`config.mk`:
```
export PLATFORM = asap7
export DESIGN_NAME = unidad_control_multiciclo
export DESIGN_NICKNAME = d
export VERILOG_FILES = /design/src/rtl/uc_pkg.sv /design/src/rtl/uc_espera_mem.sv /design/src/rtl/unidad_control_multiciclo.sv
export SDC_FILE = /design/constraint.sdc
export NUM_CORES = 1
export LEC_CHECK = 0
export BUFFER_PORTS_ARGS = -buffer_cell BUFx2_ASAP7_75t_R
export CORE_AREA = 1 1 10 10.2
export CORNER = BC
export DETAILED_ROUTE_END_ITERATION = 8
export DIE_AREA = 0 0 11 11.2
export PLACE_DENSITY_LB_ADDON = 0.25
export SYNTH_ARGS = -nofsm -noshare
export SYNTH_HDL_FRONTEND = slang
export SYNTH_HIERARCHICAL = 1
export SYNTH_MINIMUM_KEEP_SIZE = 0
export SYNTH_SLANG_ARGS = --single-unit
```
`constraint.sdc`:
```
# times in ps, capacitances in fF
create_clock -name Reloj -period 553 [get_ports Reloj]
set_input_delay 55.3 -clock Reloj [delete_from_list [all_inputs] [get_ports Reloj]]
set_output_delay 55.3 -clock Reloj [all_outputs]
set_load 3 [all_outputs]
```
`src/rtl/uc_pkg.sv`:
```
// rtl/uc_pkg.sv - states, control-word bit map and opcode constants for the multicycle control unit
package uc_pkg;

    typedef enum logic [5:0] {
        IDLE     = 6'd0,
        FETCH1   = 6'd1,
        FETCH2   = 6'd2,
        DECODE   = 6'd3,
        EXEC_ALU = 6'd4,
        MEM_ADDR = 6'd5,
        MEM_INC  = 6'd6,
        MEM_WDR  = 6'd7,
        MEM_ACC  = 6'd8,
        MEM_WB   = 6'd9,
        BR_SALTO = 6'd10,
        CALL1    = 6'd11,
        CALL2    = 6'd12,
        CALL3    = 6'd13,
        CALL4    = 6'd14,
        RET1     = 6'd15,
        RET2     = 6'd16,
        RET3     = 6'd17,
        TRAP     = 6'd63
    } estado_t;

    localparam int LS_SELDR    = 10;
    localparam int LS_LOADDR   = 9;
    localparam int LS_SELAR    = 8;
    localparam int LS_LOADAR   = 7;
    localparam int LS_SELPC    = 5;
    localparam int LS_LOADPC   = 4;
    localparam int LS_LOADIR   = 3;
    localparam int LS_LOADCR   = 2;
    localparam int LS_WRITESEL = 1;
    localparam int LS_WRITEEN  = 0;

    localparam logic [1:0] SELPC_INC   = 2'b00;
    localparam logic [1:0] SELPC_PC    = 2'b01;
    localparam logic [1:0] SELPC_SALTO = 2'b10;
    localparam logic [1:0] SELPC_DR    = 2'b11;

    localparam logic [1:0] CLS_ALU = 2'b00;
    localparam logic [1:0] CLS_MEM = 2'b01;
    localparam logic [1:0] CLS_BR  = 2'b10;

    localparam logic [1:0] BR_JMP  = 2'b00;
    localparam logic [1:0] BR_COND = 2'b01;
    localparam logic [1:0] BR_CALL = 2'b10;

    localparam logic [1:0] MODO_SUMA   = 2'b01;
    localparam logic [1:0] MODO_INC    = 2'b10;
    localparam logic [1:0] MODO_ILEGAL = 2'b11;

    localparam logic [3:0] FUN_PASA_A = 4'b1000;
    localparam logic [3:0] FUN_SUMA   = 4'b0101;
    localparam logic [3:0] FUN_INC    = 4'b0100;
    localparam logic [3:0] FUN_DEC    = 4'b0111;

    localparam logic [1:0] EXC_NINGUNA = 2'b00;
    localparam logic [1:0] EXC_ILEGAL  = 2'b01;
    localparam logic [1:0] EXC_TIEMPO  = 2'b10;

    // States that hold a memory request open until MemListo
    function automatic logic es_espera(input estado_t e);
        return (e == FETCH1) || (e == MEM_ACC) || (e == CALL3) || (e == RET2);
    endfunction

endpackage

```
`src/rtl/uc_espera_mem.sv`:
```
// rtl/uc_espera_mem.sv - memory wait counter; flags the last allowed not-ready cycle
module uc_espera_mem #(
    parameter int TIMEOUT = 15
) (
    input  logic Reloj,
    input  logic Reiniciar,
    input  logic clear,
    input  logic run,
    input  logic listo,
    output logic vencido
);

    localparam int CW = $clog2(TIMEOUT + 1);
    localparam logic [CW-1:0] LIMITE = CW'(TIMEOUT - 1);

    logic [CW-1:0] cuenta;

    always_ff @(posedge Reloj or negedge Reiniciar) begin
        if (!Reiniciar) begin
            cuenta <= '0;
        end else if (clear) begin
            cuenta <= '0;
        end else if (run && !listo) begin
            cuenta <= cuenta + 1'b1;
        end
    end

    // Completion has priority: only a not-ready cycle can expire the wait
    assign vencido = run && !listo && (cuenta == LIMITE);

endmodule

```
`src/rtl/unidad_control_multiciclo.sv`:
```
// rtl/unidad_control_multiciclo.sv - multicycle fetch/decode/execute control FSM with branches, call/return and traps
module unidad_control_multiciclo #(
    parameter int IW      = 16,
    parameter int RAW     = 3,
    parameter int FUNW    = 4,
    parameter int TIMEOUT = 15,
    parameter logic [RAW-1:0] SP_REG = {RAW{1'b1}}
) (
    input  logic            Reloj,
    input  logic            Reiniciar,
    input  logic [IW-1:0]   Instruccion,
    input  logic [3:0]      Banderas,
    input  logic            MemListo,
    output logic            MemLectura,
    output logic            MemEscritura,
    output logic [10:0]     LoadSelect,
    output logic [RAW-1:0]  WriteAddress,
    output logic [RAW-1:0]  ReadAddressA,
    output logic [RAW-1:0]  ReadAddressB,
    output logic [FUNW-1:0] Fun,
    output logic            Excepcion,
    output logic [1:0]      ExcCodigo
);
    import uc_pkg::*;

    estado_t est, nxt;
    logic    vencido;

    logic [1:0]      cls, br_op, modo;
    logic            esc;
    logic [FUNW-1:0] fun_i;
    logic [RAW-1:0]  rd, ra, rb;

    assign cls   = Instruccion[IW-1:IW-2];
    assign br_op = Instruccion[13:12];
    assign esc   = Instruccion[11];
    assign modo  = Instruccion[10:9];
    assign fun_i = Instruccion[3*RAW+FUNW-1:3*RAW];
    assign rd    = Instruccion[3*RAW-1:2*RAW];
    assign ra    = Instruccion[2*RAW-1:RAW];
    assign rb    = Instruccion[RAW-1:0];

    uc_espera_mem #(.TIMEOUT(TIMEOUT)) u_espera (
        .Reloj     (Reloj),
        .Reiniciar (Reiniciar),
        .clear     (nxt != est),
        .run       (es_espera(est)),
        .listo     (MemListo),
        .vencido   (vencido)
    );

    always_comb begin
        nxt = est;
        case (est)
            IDLE:     nxt = FETCH1;
            FETCH1:   if (MemListo) nxt = FETCH2; else if (vencido) nxt = TRAP;
            FETCH2:   nxt = DECODE;
            DECODE: begin
                case (cls)
                    CLS_ALU: nxt = EXEC_ALU;
                    // An illegal addressing mode is caught here so MEM_ADDR never drives a bogus address
                    CLS_MEM: nxt = (modo == MODO_ILEGAL) ? TRAP : MEM_ADDR;
                    CLS_BR: begin
                        case (br_op)
                            BR_JMP:  nxt = BR_SALTO;
                            BR_COND: nxt = (Banderas[modo] ^ esc) ? BR_SALTO : FETCH1;
                            BR_CALL: nxt = CALL1;
                            default: nxt = RET1;
                        endcase
                    end
                    default: nxt = TRAP;
                endcase
            end
            EXEC_ALU: nxt = FETCH1;
            MEM_ADDR: nxt = (modo == MODO_INC) ? MEM_INC : (esc ? MEM_WDR : MEM_ACC);
            MEM_INC:  nxt = esc ? MEM_WDR : MEM_ACC;
            MEM_WDR:  nxt = MEM_ACC;
            MEM_ACC:  if (MemListo) nxt = esc ? FETCH1 : MEM_WB; else if (vencido) nxt = TRAP;
            MEM_WB:   nxt = FETCH1;
            BR_SALTO: nxt = FETCH1;
            CALL1:    nxt = CALL2;
            CALL2:    nxt = CALL3;
            CALL3:    if (MemListo) nxt = CALL4; else if (vencido) nxt = TRAP;
            CALL4:    nxt = FETCH1;
            RET1:     nxt = RET2;
            RET2:     if (MemListo) nxt = RET3; else if (vencido) nxt = TRAP;
            RET3:     nxt = FETCH1;
            TRAP:     nxt = TRAP;
            default:  nxt = TRAP;
        endcase
    end

    logic [10:0]     ls_d;
    logic            mr_d, mw_d;
    logic [RAW-1:0]  wa_d, raa_d, rab_d;
    logic [FUNW-1:0] fun_d;

    // Control word of the state being entered; registered below so outputs are glitch-free Moore signals
    always_comb begin
        ls_d  = '0;
        mr_d  = 1'b0;
        mw_d  = 1'b0;
        wa_d  = '0;
        raa_d = '0;
        rab_d = '0;
        fun_d = '0;
        case (nxt)
            FETCH1: begin
                mr_d = 1'b1;
                ls_d[LS_LOADAR] = 1'b1;
            end
            FETCH2: begin
                ls_d[LS_LOADIR] = 1'b1;
                ls_d[LS_LOADPC] = 1'b1;
                ls_d[LS_SELPC +: 2] = SELPC_INC;
            end
            EXEC_ALU: begin
                ls_d[LS_WRITEEN] = 1'b1;
                ls_d[LS_LOADCR]  = 1'b1;
                wa_d  = rd;
                raa_d = ra;
                rab_d = rb;
                fun_d = fun_i;
            end
            MEM_ADDR: begin
                ls_d[LS_LOADAR] = 1'b1;
                ls_d[LS_SELAR]  = 1'b1;
                raa_d = ra;
                if (modo == MODO_SUMA) begin
                    rab_d = rb;
                    fun_d = FUNW'(FUN_SUMA);
                end else begin
                    fun_d = FUNW'(FUN_PASA_A);
                end
            end
            MEM_INC: begin
                ls_d[LS_WRITEEN] = 1'b1;
                wa_d  = ra;
                raa_d = ra;
                fun_d = FUNW'(FUN_INC);
            end
            MEM_WDR: begin
                ls_d[LS_LOADDR] = 1'b1;
                ls_d[LS_SELDR]  = 1'b1;
                raa_d = rd;
                fun_d = FUNW'(FUN_PASA_A);
            end
            MEM_ACC: begin
                mr_d = !esc;
                mw_d = esc;
            end
            MEM_WB: begin
                ls_d[LS_LOADDR]   = 1'b1;
                ls_d[LS_WRITESEL] = 1'b1;
                ls_d[LS_WRITEEN]  = 1'b1;
                wa_d = rd;
            end
            BR_SALTO, CALL4: begin
                ls_d[LS_LOADPC] = 1'b1;
                ls_d[LS_SELPC +: 2] = SELPC_SALTO;
                raa_d = ra;
            end
            CALL1: begin
                ls_d[LS_WRITEEN] = 1'b1;
                wa_d  = SP_REG;
                raa_d = SP_REG;
                fun_d = FUNW'(FUN_DEC);
            end
            CALL2: begin
                ls_d[LS_LOADAR] = 1'b1;
                ls_d[LS_SELAR]  = 1'b1;
                ls_d[LS_LOADDR] = 1'b1;
                ls_d[LS_SELDR]  = 1'b1;
                ls_d[LS_SELPC +: 2] = SELPC_PC;
                raa_d = SP_REG;
                fun_d = FUNW'(FUN_PASA_A);
            end
            CALL3: mw_d = 1'b1;
            RET1: begin
                ls_d[LS_LOADAR] = 1'b1;
                ls_d[LS_SELAR]  = 1'b1;
                raa_d = SP_REG;
                fun_d = FUNW'(FUN_PASA_A);
            end
            // DR reloads every waiting cycle; the value latched on the MemListo cycle is the one kept
            RET2: begin
                mr_d = 1'b1;
                ls_d[LS_LOADDR] = 1'b1;
            end
            RET3: begin
                ls_d[LS_LOADPC]  = 1'b1;
                ls_d[LS_SELPC +: 2] = SELPC_DR;
                ls_d[LS_WRITEEN] = 1'b1;
                wa_d  = SP_REG;
                raa_d = SP_REG;
                fun_d = FUNW'(FUN_INC);
            end
            default: ;
        endcase
    end

    always_ff @(posedge Reloj or negedge Reiniciar) begin
        if (!Reiniciar) begin
            est          <= IDLE;
            MemLectura   <= 1'b0;
            MemEscritura <= 1'b0;
            LoadSelect   <= '0;
            WriteAddress <= '0;
            ReadAddressA <= '0;
            ReadAddressB <= '0;
            Fun          <= '0;
            Excepcion    <= 1'b0;
            ExcCodigo    <= EXC_NINGUNA;
        end else begin
            est          <= nxt;
            MemLectura   <= mr_d;
            MemEscritura <= mw_d;
            LoadSelect   <= ls_d;
            WriteAddress <= wa_d;
            ReadAddressA <= raa_d;
            ReadAddressB <= rab_d;
            Fun          <= fun_d;
            Excepcion    <= (nxt == TRAP);
            if (nxt == TRAP && est != TRAP) begin
                ExcCodigo <= (est == DECODE) ? EXC_ILEGAL : EXC_TIEMPO;
            end
        end
    end

endmodule

```
==> impl_metrics.env, run 1 <==
export IMPL_seq_area_frac_synth=0.371
export IMPL_drtAntennaViolNets=0
export IMPL_clock_fmax_mhz=2360
export IMPL_fill_cells=451
export IMPL_synth_area_per_cell_um2=0.133
export IMPL_via_count=2849
export IMPL_grt_pass1_wl_um=1160
export IMPL_area_delta_synth_final_pct=16.7
export IMPL_gp_congestion=0.571
export IMPL_hold_slack_ps=26.0
export IMPL_synth_seq_cells=38
export IMPL_cts_buffers=5
export IMPL_cts_setup_buffers=0
export IMPL_die_x_um=11
export IMPL_die_area_um2=123
export IMPL_p_leak_nw=25.8
export IMPL_path_cells="XOR2x2, OR4x1, NAND2x1, AND5x1, AND2x2, NAND3x1, AND3x1, OA211x2, NAND3x2, XNOR2x2, AO21x1, OR4x1, INVx1, AND3x1"
export IMPL_cp_start_kind="flop"
export IMPL_worst_r2r_setup_slack_ps=129
export IMPL_cts_tree="done"
export IMPL_synth_top_area_share=0.371
export IMPL_clock_skew_ps=3.80
export IMPL_synth_ff_type="DFFASRHQNx1"
export IMPL_slowest_stage="DFFASRHQNx1"
export IMPL_syn_area_um2=38.8
export IMPL_fin_crit_ps=424
export IMPL_clk_latency_ps=39
export IMPL_initial_core_util=0.486
export IMPL_reg2reg_from="est[2]"
export IMPL_path_class="reg -> reg"
export IMPL_hold_viol_final=0
export IMPL_max_stage_delay_ps=81
export IMPL_end_kind="flop"
export IMPL_status="finished clean"
export IMPL_core_um2=79.9
export IMPL_gr_total_overflow=0
export IMPL_dr_pass1_iters=4
export IMPL_routed_wl_um=725
export IMPL_via_per_inst=6.50
export IMPL_yosysTopAreaCell="DFFASRHQNx1"
export IMPL_r2r_end="u_espera/cuenta[0]"
export IMPL_max_cap_violations=0
export IMPL_grt_pass1_vias=2557
export IMPL_synth_most_common_cell="INVx1"
export IMPL_num_antenna_cells=0
export IMPL_yosysUniqueCellTypes=41
export IMPL_drt_wirelength_per_cell_um=1.66
export IMPL_syn_inst=292
export IMPL_io_pins=52
export IMPL_fin_crit_sh=0.767
export IMPL_h_tree_depth=2
export IMPL_powerDensity_nw_per_um2=3230
export IMPL_cts_clk_slew_worst_paths_ps=27
export IMPL_worstRegToRegCells=14
export IMPL_yosys_warnings=33
export IMPL_layout_nets=394
export IMPL_drive_above_1_share=0.355
export IMPL_synth_area_leaders="DFFASRHQNx1 (37%), INVx1 (5.3%), AND2x2 (5.2%)"
export IMPL_io_buffers=51
export IMPL_die_h_um=11.2
export IMPL_hold_class="in -> reg"
export IMPL_hpwl_um=584
export IMPL_synth_async_reset_ratio=1.00
export IMPL_grt_usage=0.0714
export IMPL_worst_hold_startpoint="Instruccion[1]"
export IMPL_synth_common_cells="INVx1 (47), DFFASRHQNx1 (38), AND2x2 (23)"
export IMPL_whs_path_depth=2
export IMPL_drcViolationCount=0
export IMPL_drv_slew=0
export IMPL_cts_buffer_depth=2
export IMPL_root_buffer="BUFx2"
export IMPL_cts_hold_buf=0
export IMPL_worstMarginPinSlew_ps=129
export IMPL_fin_setup_tns_ps=0
export IMPL_slew_headroom=0.597
export IMPL_grt_max_degree=39
export IMPL_ctsResizeCount=0
export IMPL_clock_sinks=38
export IMPL_vdd_drop_max_mv=1.00
export IMPL_crit_fanout=16
export IMPL_rows=33
export IMPL_setup_viol=0
export IMPL_critPathArrivalTime_ps=451
export IMPL_initialDrtViolationCount=74
export IMPL_min_to="ReadAddressB[1]"
export IMPL_crit_required_ps=580
export IMPL_rsz0062_at_grt="no"
power by group:
| part | internal (mW) | switching, mW | total, mW |
|---|---|---|---|
| logic | 0.00587 | 0.0106 | 0.0165 |
| registers | 0.0611 | 0 | 0.0611 |
| clock network | 0.0338 | 0.0349 | 0.0687 |
| total | 0.101 | 0.0455 | 0.146 |
logic make-up (layout without fill, tap and decap cells):
logic type | count (synthesis) | in the layout | share of synthesized area
xor+xnor | 9 | 9 | 0.0376
compound gates | 56 | 56 | 0.170
simple gates | 118 | 118 | 0.312
buf+inv | 69 | 113 | 0.106
flops | 38 | 38 | 0.371
other cells | 2 | 38 | 0.00225
cells in the final DEF (no fill, tap or decap), types with 3 or more instances in the layout:
master and count:
OR4x1 5, XOR2x2 3, AO221x1 6, AOI211x1 3, DFFASRHQNx1 38, OA21x2 6, OA211x2 6, OR3x1 10
AND4x1 9, AO21x1 19, XNOR2x2 5, AND2x2 23, INVx1 47, BUFx2 56, NOR2x1 9, NAND3x1 5
AND5x1 3, OR2x2 7, INVx2 4, OR5x1 5, AND3x1 15, AO221x2 3, OAI21x1 7, TIEHIx1 38
NAND2x1 16, AND2x4 5
through the flow:
stage / area, µm² / util / cells / power, mW / worst slack, ps
after global routing: 45.3 / 0.567 / 438 / 0.151 / 118
after detailed placement: 44.4 / 0.556 / 430 / 0.0797 / 137
after floorplan: 40.4 / - / 328 / 0.0726 / 175
after global placement: 44.4 / 0.556 / 430 / 0.0796 / 141
after CTS: 45.3 / 0.567 / 438 / 0.147 / 132
final: 45.3 / 0.567 / 438 / 0.146 / 129
layer usage:
layer | GRT usage | wire length (µm) | vias up
M7 | 0 | 0 | -
M1 | - | - | 1100
M6 | 0 | 0 | 0
M5 | 0.0264 | 32 | 0
M2 | 0.158 | 276 | 1549
M3 | 0.147 | 349 | 170
M4 | 0.0166 | 67 | 30
registers in the layout, indices dropped and copies added, names as in the netlist, 2 cells and up:
register         count
ExcCodigo            2
Fun                  4
ReadAddressA         3
est                  6
u_espera/cuenta      4
WriteAddress         3
LoadSelect          11
ReadAddressB         3
cell type report:
class / instances / area (µm²) / area share
multi-input combinational: 183 / 20.2 / 0.446
timing repair buffer: 52 / 3.81 / 0.0840
tap: 66 / 1.92 / 0.0425
clock inverter: 1 / 0.0875 / 0.00193
clock buffer: 7 / 0.773 / 0.0171
sequential: 38 / 14.4 / 0.318
tie: 38 / 1.66 / 0.0367
inverter: 53 / 2.43 / 0.0537
worst max path at each step:
| stage | start | to | slack (ps) | cells after the start |
|---|---|---|---|---|
| 3_5_place_dp | est[2] | u_espera/cuenta[0] | 137 | 14 |
| 2_1_floorplan | est[2] | u_espera/cuenta[0] | 175 | 15 |
| 3_3_place_gp | est[2] | u_espera/cuenta[0] | 141 | 14 |
| 6_report | est[2] | u_espera/cuenta[0] | 129 | 14 |
| 5_1_grt | est[2] | u_espera/cuenta[0] | 118 | 14 |
| 4_1_cts | est[2] | u_espera/cuenta[0] | 132 | 14 |
critical path: cells and delay by family, from the launching register on:
family                    cells  cell delay [ps]
and+or+nand+nor               9              199
DFF                           1               81
buffers and inverters         1               14
xor gates and xnor gates      2               64
AOI/OAI and AO/OA             2               46
Power figures use the tool's default switching activity.
==> run 2, diff against run 1 <==
- ABC_AREA: not set -> 1
- CORE_AREA: 1 1 10 10.2 -> 1 1 10.7 10.9
- DIE_AREA: 0 0 11 11.2 -> 0 0 11.7 11.9
- clock period: 553 -> 360 ps (I/O delays scaled with it)
==> run 2 against run 1 <==
  * The run now ends with negative setup slack unresolved
  * Sequential share of layout area decreased by 7.2 points
  * Design area increased by 29%
  * Via count increased by 16%
  * Critical path depth increased by 7
  * First-iteration DRC count decreased by 55%
  * Die area increased by 13%
  * Power increased by 41%
  * Sequential power increased by 56%
  * Non-clock buffer count increased by 48
  * Critical path type unchanged
  * Critical endpoint is now ReadAddressA[0]
==> impl_metrics.env, run 2 <==
export IMPL_status="finished, violations left"
export IMPL_violations="negative setup slack"
export IMPL_final_cell_mix="INVx1 (69), BUFx2 (58), NAND2x1 (48)"
export IMPL_setup_viol=12
export IMPL_wl_m4_um=68
export IMPL_drt_m2_wl_um=325
export IMPL_cts_clk_slew_worst_paths_ps=28
export IMPL_gp_congestion=0.549
export IMPL_drv_slew=0
export IMPL_io_buffers=51
export IMPL_yosysTopAreaCell="DFFASRHQNx1"
export IMPL_crit_required_ps=386
export IMPL_drt_wirelength_per_cell_um=1.54
export IMPL_fin_ws_ps=-6.61
export IMPL_whs_path_depth=3
export IMPL_rsz0062_at_grt="yes"
export IMPL_worstMarginPinSlew_ps=130
export IMPL_synth_ff_type="DFFASRHQNx1"
export IMPL_r2r_end="ReadAddressA[0]"
export IMPL_dr_pass1_iters=3
export IMPL_max_cap_violations=0
export IMPL_drive_above_1_share=0.360
export IMPL_worstRegToRegCells=21
export IMPL_final_util=0.623
export IMPL_synth_most_common_cell="INVx1"
export IMPL_path_cells="BUFx3, NAND2x2, NOR2x2, NAND2x2, NAND2x2, NOR2x2, INVx3, INVx2, NOR2x1, AND4x2, OAI21x1, INVx1, NAND3x1, NAND3x1, NOR2x1, NAND3x2, BUFx6f, NAND3x1, OAI21x1, NOR2x2, NAND2x1"
export IMPL_end_kind="flop"
export IMPL_largest_reg_flops=11
export IMPL_reg2reg_from="est[3]"
export IMPL_hold_class="in -> reg"
export IMPL_clock_sinks=38
export IMPL_top_register="LoadSelect"
export IMPL_mostFrequentLayoutCell="INVx1"
export IMPL_layout_nets=533
export IMPL_hold_slack_ps=2.49
export IMPL_hpwl_um=751
export IMPL_max_stage_delay_ps=59
export IMPL_slowest_stage="DFFASRHQNx1"
export IMPL_slew_headroom=0.595
export IMPL_synth_area_per_cell_um2=0.122
export IMPL_core_um2=94.0
export IMPL_h_tree_depth=2
export IMPL_vdd_drop_max_mv=1.44
export IMPL_initial_core_util=0.485
export IMPL_initialDrtViolationCount=33
export IMPL_yosysUniqueCellTypes=30
export IMPL_drcViolationCount=0
export IMPL_synth_common_cells="INVx1 (77), NOR2x1 (53), NAND2x1 (50)"
export IMPL_gr_total_overflow=0
export IMPL_synth_top_area_share=0.316
export IMPL_fin_crit_sh=1.02
export IMPL_hold_viol_final=0
export IMPL_die_h_um=11.9
export IMPL_fin_crit_ps=367
export IMPL_path_class="reg -> reg"
export IMPL_syn_inst=373
export IMPL_root_buffer="BUFx2"
export IMPL_rows=36
export IMPL_synth_async_reset_ratio=1.00
export IMPL_min_to="ReadAddressB[0]"
export IMPL_via_count=3297
export IMPL_cts_hold_buf=0
export IMPL_drtAntennaViolNets=0
export IMPL_io_pins=52
export IMPL_powerDensity_nw_per_um2=3530
export IMPL_grt_pass1_wl_um=1490
export IMPL_clock_fmax_mhz=2730
export IMPL_crit_fanout=6
export IMPL_grt_pass1_vias=3186
export IMPL_synth_area_leaders="DFFASRHQNx1 (32%), NOR2x1 (10%), NAND2x1 (9.6%)"
export IMPL_area_delta_synth_final_pct=28.3
export IMPL_syn_area_um2=45.6
export IMPL_clk_latency_ps=39
export IMPL_synth_seq_cells=38
export IMPL_worst_hold_startpoint="Instruccion[0]"
export IMPL_p_leak_nw=36.9
export IMPL_via_per_inst=5.66
export IMPL_clock_skew_ps=3.24
export IMPL_grt_usage=0.0833
export IMPL_cp_start_kind="flop"
export IMPL_cts_tree="done"
export IMPL_reg_top3="LoadSelect x11, est x6"
export IMPL_worst_r2r_setup_slack_ps=-7
export IMPL_wl_m3_um=471
export IMPL_routed_wl_um=898
export IMPL_cts_buffer_depth=2
export IMPL_grt_max_degree=39
export IMPL_yosys_warnings=33
export IMPL_critPathArrivalTime_ps=392
export IMPL_seq_area_frac_synth=0.316
export IMPL_num_antenna_cells=0
export IMPL_cts_buffers=5
export IMPL_die_x_um=11.7
export IMPL_die_area_um2=139
-- run 2: logic make-up after synthesis --
kind of cell | Yosys count | synth area share
flops | 38 | 0.316
other cells | 2 | 0.00192
simple gates | 165 | 0.395
buf+inv | 97 | 0.109
xor+xnor | 5 | 0.0176
compound gates | 66 | 0.160
-- run 2: per-layer routing --
layer,up-vias,GRT usage,part of all wire
M2,1771,0.181,0.36
M3,137,0.180,0.52
M6,0,0,0
M4,30,0.0171,0.076
M7,-,0,0
M1,1359,-,-
M5,0,0.0262,0.036
-- run 2: stage by stage --
step / cells / power [mW] / setup slack [ps] / area (µm²) / setup TNS, ps
3_3_place_gp: 557 / 0.128 / -12.2 / 55.8 / -191
2_1_floorplan: 409 / 0.116 / -20.4 / 47.7 / -199
5_1_grt: 583 / 0.213 / -20.1 / 58.5 / -343
4_1_cts: 577 / 0.207 / -3.98 / 57.7 / -22.7
6_report: 583 / 0.206 / -6.61 / 58.5 / -38.8
3_5_place_dp: 557 / 0.129 / -13.5 / 55.8 / -223
-- run 2: cell type report --
class,count,area (µm²)
Clock buffer,7,0.510
Sequential cell,38,14.4
Fill cell,500,35.5
Tie cell,38,1.66
Timing Repair Buffer,100,8.33
Multi-Input combinational cell,237,27.0
Clock inverter,1,0.0729
Tap cell,72,2.10
Inverter,90,4.37
-- run 2: worst max-delay path by stage --
| stage | to | startpoint | depth (start not counted) | slack, ps |
|---|---|---|---|---|
| 3_3_place_gp | WriteAddress[2] | est[0] | 22 | -12 |
| 5_1_grt | ReadAddressA[2] | est[3] | 21 | -20 |
| 2_1_floorplan | u_espera/cuenta[3] | est[4] | 23 | -20 |
| 4_1_cts | u_espera/cuenta[2] | est[3] | 23 | -4 |
| 3_5_place_dp | WriteAddress[1] | est[0] | 22 | -14 |
| 6_report | ReadAddressA[0] | est[3] | 21 | -7 |
-- run 2: report_power, final --
part           internal, mW  total (mW)  switching [mW]
Clock                0.0274      0.0811          0.0537
Sequential           0.0952      0.0954        0.000155
Combinational       0.00878      0.0299          0.0211
-- run 2: worst max-delay path: cells and delay by family (launching register included) --
family                 cells  cell delay (ps)
and+or+nand+nor           14              184
buffers and inverters      5               67
DFF                        1               59
AOI/OAI and AO/OA          2               37
-- run 2: what timing repair did --
item	4_1_cts	5_1_grt
cloned	1	0
gates resized for setup	4	6
pin swaps	20	17
setup buffers	11	6
endpoints found under the setup margin	24	25
==> run 3, diff against run 2 <==
- CORE_AREA: 1 1 10.7 10.9 -> 1 1 12.6 9.3
- DIE_AREA: 0 0 11.7 11.9 -> 0 0 13.6 10.3
- GPL_TIMING_DRIVEN: not set -> 1
- SKIP_LAST_GASP: not set -> 1
==> run 3 against run 2 <==
  * The run still ends with negative setup slack unresolved
  * Critical path depth is 2 higher
  * Clock power is 14% higher
  * Combinational power hardly changed
  * Clock skew is 0.78 ps lower
  * Highest routed layer unchanged
  * Largest cell class unchanged
  * Routed wire length is 4.1% higher
  * Worst setup slack better by 2.5 ps
  * Design area is 0.70% higher
  * Sequential share of layout area is 0.17 points lower
  * Sequential power is 0.4% higher
  * Hold slack worse by 0.73 ps
==> impl_metrics.env, run 3 (synthesis gave the netlist of run 2 again) <==
export IMPL_via_count=3436
export IMPL_gr_total_overflow=0
export IMPL_cts_tree="done"
export IMPL_clock_fmax_mhz=2750
export IMPL_rsz0062_at_grt="yes"
export IMPL_area_delta_synth_final_pct=29.2
export IMPL_clock_skew_ps=2.46
export IMPL_slew_headroom=0.604
export IMPL_violations="negative setup slack"
export IMPL_io_buffers=51
export IMPL_place_area_um2=55.4
export IMPL_end_kind="flop"
export IMPL_hold_viol_final=0
export IMPL_grt_usage=0.0858
export IMPL_layout_nets=536
export IMPL_reg_top3="LoadSelect x11, est x6"
export IMPL_crit_fanout=4
export IMPL_drive_above_1_share=0.372
export IMPL_clk_latency_ps=42
export IMPL_die_h_um=10.3
export IMPL_routed_wl_um=935
export IMPL_p_leak_nw=37.9
export IMPL_rows=30
export IMPL_h_tree_depth=2
export IMPL_hold_slack_ps=1.76
export IMPL_fin_setup_tns_ps=-14.1
export IMPL_cts_buffers=5
export IMPL_initialDrtViolationCount=68
export IMPL_hold_class="in -> reg"
export IMPL_die_area_um2=140
export IMPL_status="finished, violations left"
export IMPL_cts_clk_slew_worst_paths_ps=17
export IMPL_slowest_stage="DFFASRHQNx1"
export IMPL_grt_pass1_vias=3174
export IMPL_worstMarginPinSlew_ps=127
export IMPL_fin_area_um2=58.9
export IMPL_grt_pass1_wl_um=1540
export IMPL_largest_reg_flops=11
export IMPL_top_register="LoadSelect"
export IMPL_fin_crit_sh=1.01
export IMPL_drt_wirelength_per_cell_um=1.63
export IMPL_grt_max_degree=39
export IMPL_num_antenna_cells=0
export IMPL_die_x_um=13.6
export IMPL_crit_path_frequent_cell="NAND2x2"
export IMPL_path_cells="BUFx3, NAND2x2, NOR2x2, NAND2x2, NAND2x2, NOR2x2, INVx3, INVx2, NOR2x1, AND4x2, INVx2, AND3x1, AOI21x1, INVx1, OAI21x1, NOR2x1, NAND3x1, XOR2x2, NOR2x1, NAND3x1, INVx5, NAND2x2, NOR2x2"
export IMPL_total_power_uw=219
export IMPL_max_cap_violations=0
export IMPL_fin_crit_ps=364
export IMPL_setup_viol=4
export IMPL_mostFrequentLayoutCell="INVx1"
export IMPL_via_per_inst=6.00
export IMPL_initial_core_util=0.487
export IMPL_final_cell_mix="INVx1 (69), BUFx2 (52), NAND2x1 (46)"
export IMPL_root_buffer="BUFx4"
export IMPL_hpwl_um=775
export IMPL_cts_buffer_depth=2
export IMPL_core_um2=93.6
export IMPL_critPathArrivalTime_ps=402
export IMPL_drv_slew=0
export IMPL_dr_pass1_iters=3
export IMPL_io_pins=52
export IMPL_placed_cells=544
export IMPL_cp_start_kind="flop"
export IMPL_crit_required_ps=398
export IMPL_gp_congestion=0.656
export IMPL_drcViolationCount=0
export IMPL_fin_ws_ps=-4.15
export IMPL_path_class="reg -> reg"
export IMPL_vdd_drop_max_mv=2.11
export IMPL_max_stage_delay_ps=54
export IMPL_final_util=0.629
export IMPL_dpl_worst_slack_ps=-5.95
export IMPL_instances_no_fill=573
export IMPL_clock_sinks=38
export IMPL_drtAntennaViolNets=0
export IMPL_powerDensity_nw_per_um2=3710
-- run 3: per-layer routing --
| metal | part of all wire | global-route usage | routed length (µm) |
|---|---|---|---|
| M7 | 0 | 0 | 0 |
| M6 | 0 | 0 | 0 |
| M5 | 0.028 | 0.0190 | 26 |
| M4 | 0.15 | 0.0379 | 140 |
| M3 | 0.43 | 0.145 | 401 |
| M2 | 0.39 | 0.222 | 367 |
-- run 3: area by class of cell --
type | count | area, µm²
Tie cell | 38 | 1.66
Clock inverter | 1 | 0.0875
Sequential cell | 38 | 14.4
Fill cell | 512 | 34.7
Multi-Input combinational cell | 238 | 27.4
Inverter | 90 | 4.40
Timing Repair Buffer | 102 | 8.59
Tap cell | 60 | 1.75
Clock buffer | 6 | 0.583
-- run 3: final timing paths --
path | slack (ps) | depth (start not counted) | start | endpoint
worst max-delay path | -4 | 23 | est[3] | u_espera/cuenta[3]
max in group asynchronous | 318 | 1 | Reiniciar | est[4]
worst max register to register | -4 | 23 | est[3] | u_espera/cuenta[3]
min in group asynchronous | 13 | 1 | Reiniciar | ReadAddressB[1]
worst min register to register | 47 | 1 | u_espera/cuenta[1] | u_espera/cuenta[1]
worst min-delay path | 2 | 3 | Instruccion[1] | ReadAddressB[1]
-- run 3: timing repair --
action,CTS,global route
gates resized for setup,12,6
gates cloned,2,0
setup buffers,9,11
pin swaps,23,21
hold buffers,0,0
setup endpoints to repair,19,25
-- run 3: worst max-delay path: cells and delay by family, from the launching register on --
kind | cells | cell delay (ps)
compound gates | 2 | 24
buf+inv | 6 | 62
flops | 1 | 54
simple gates | 14 | 187
xor+xnor | 1 | 28
-- run 3: power breakdown --
| part | switching (mW) | internal, mW | leakage (nW) |
|---|---|---|---|
| Clock | 0.0539 | 0.0387 | 0.489 |
| Combinational | 0.0211 | 0.00905 | 33.4 |
| Sequential | 0.000154 | 0.0956 | 3.99 |
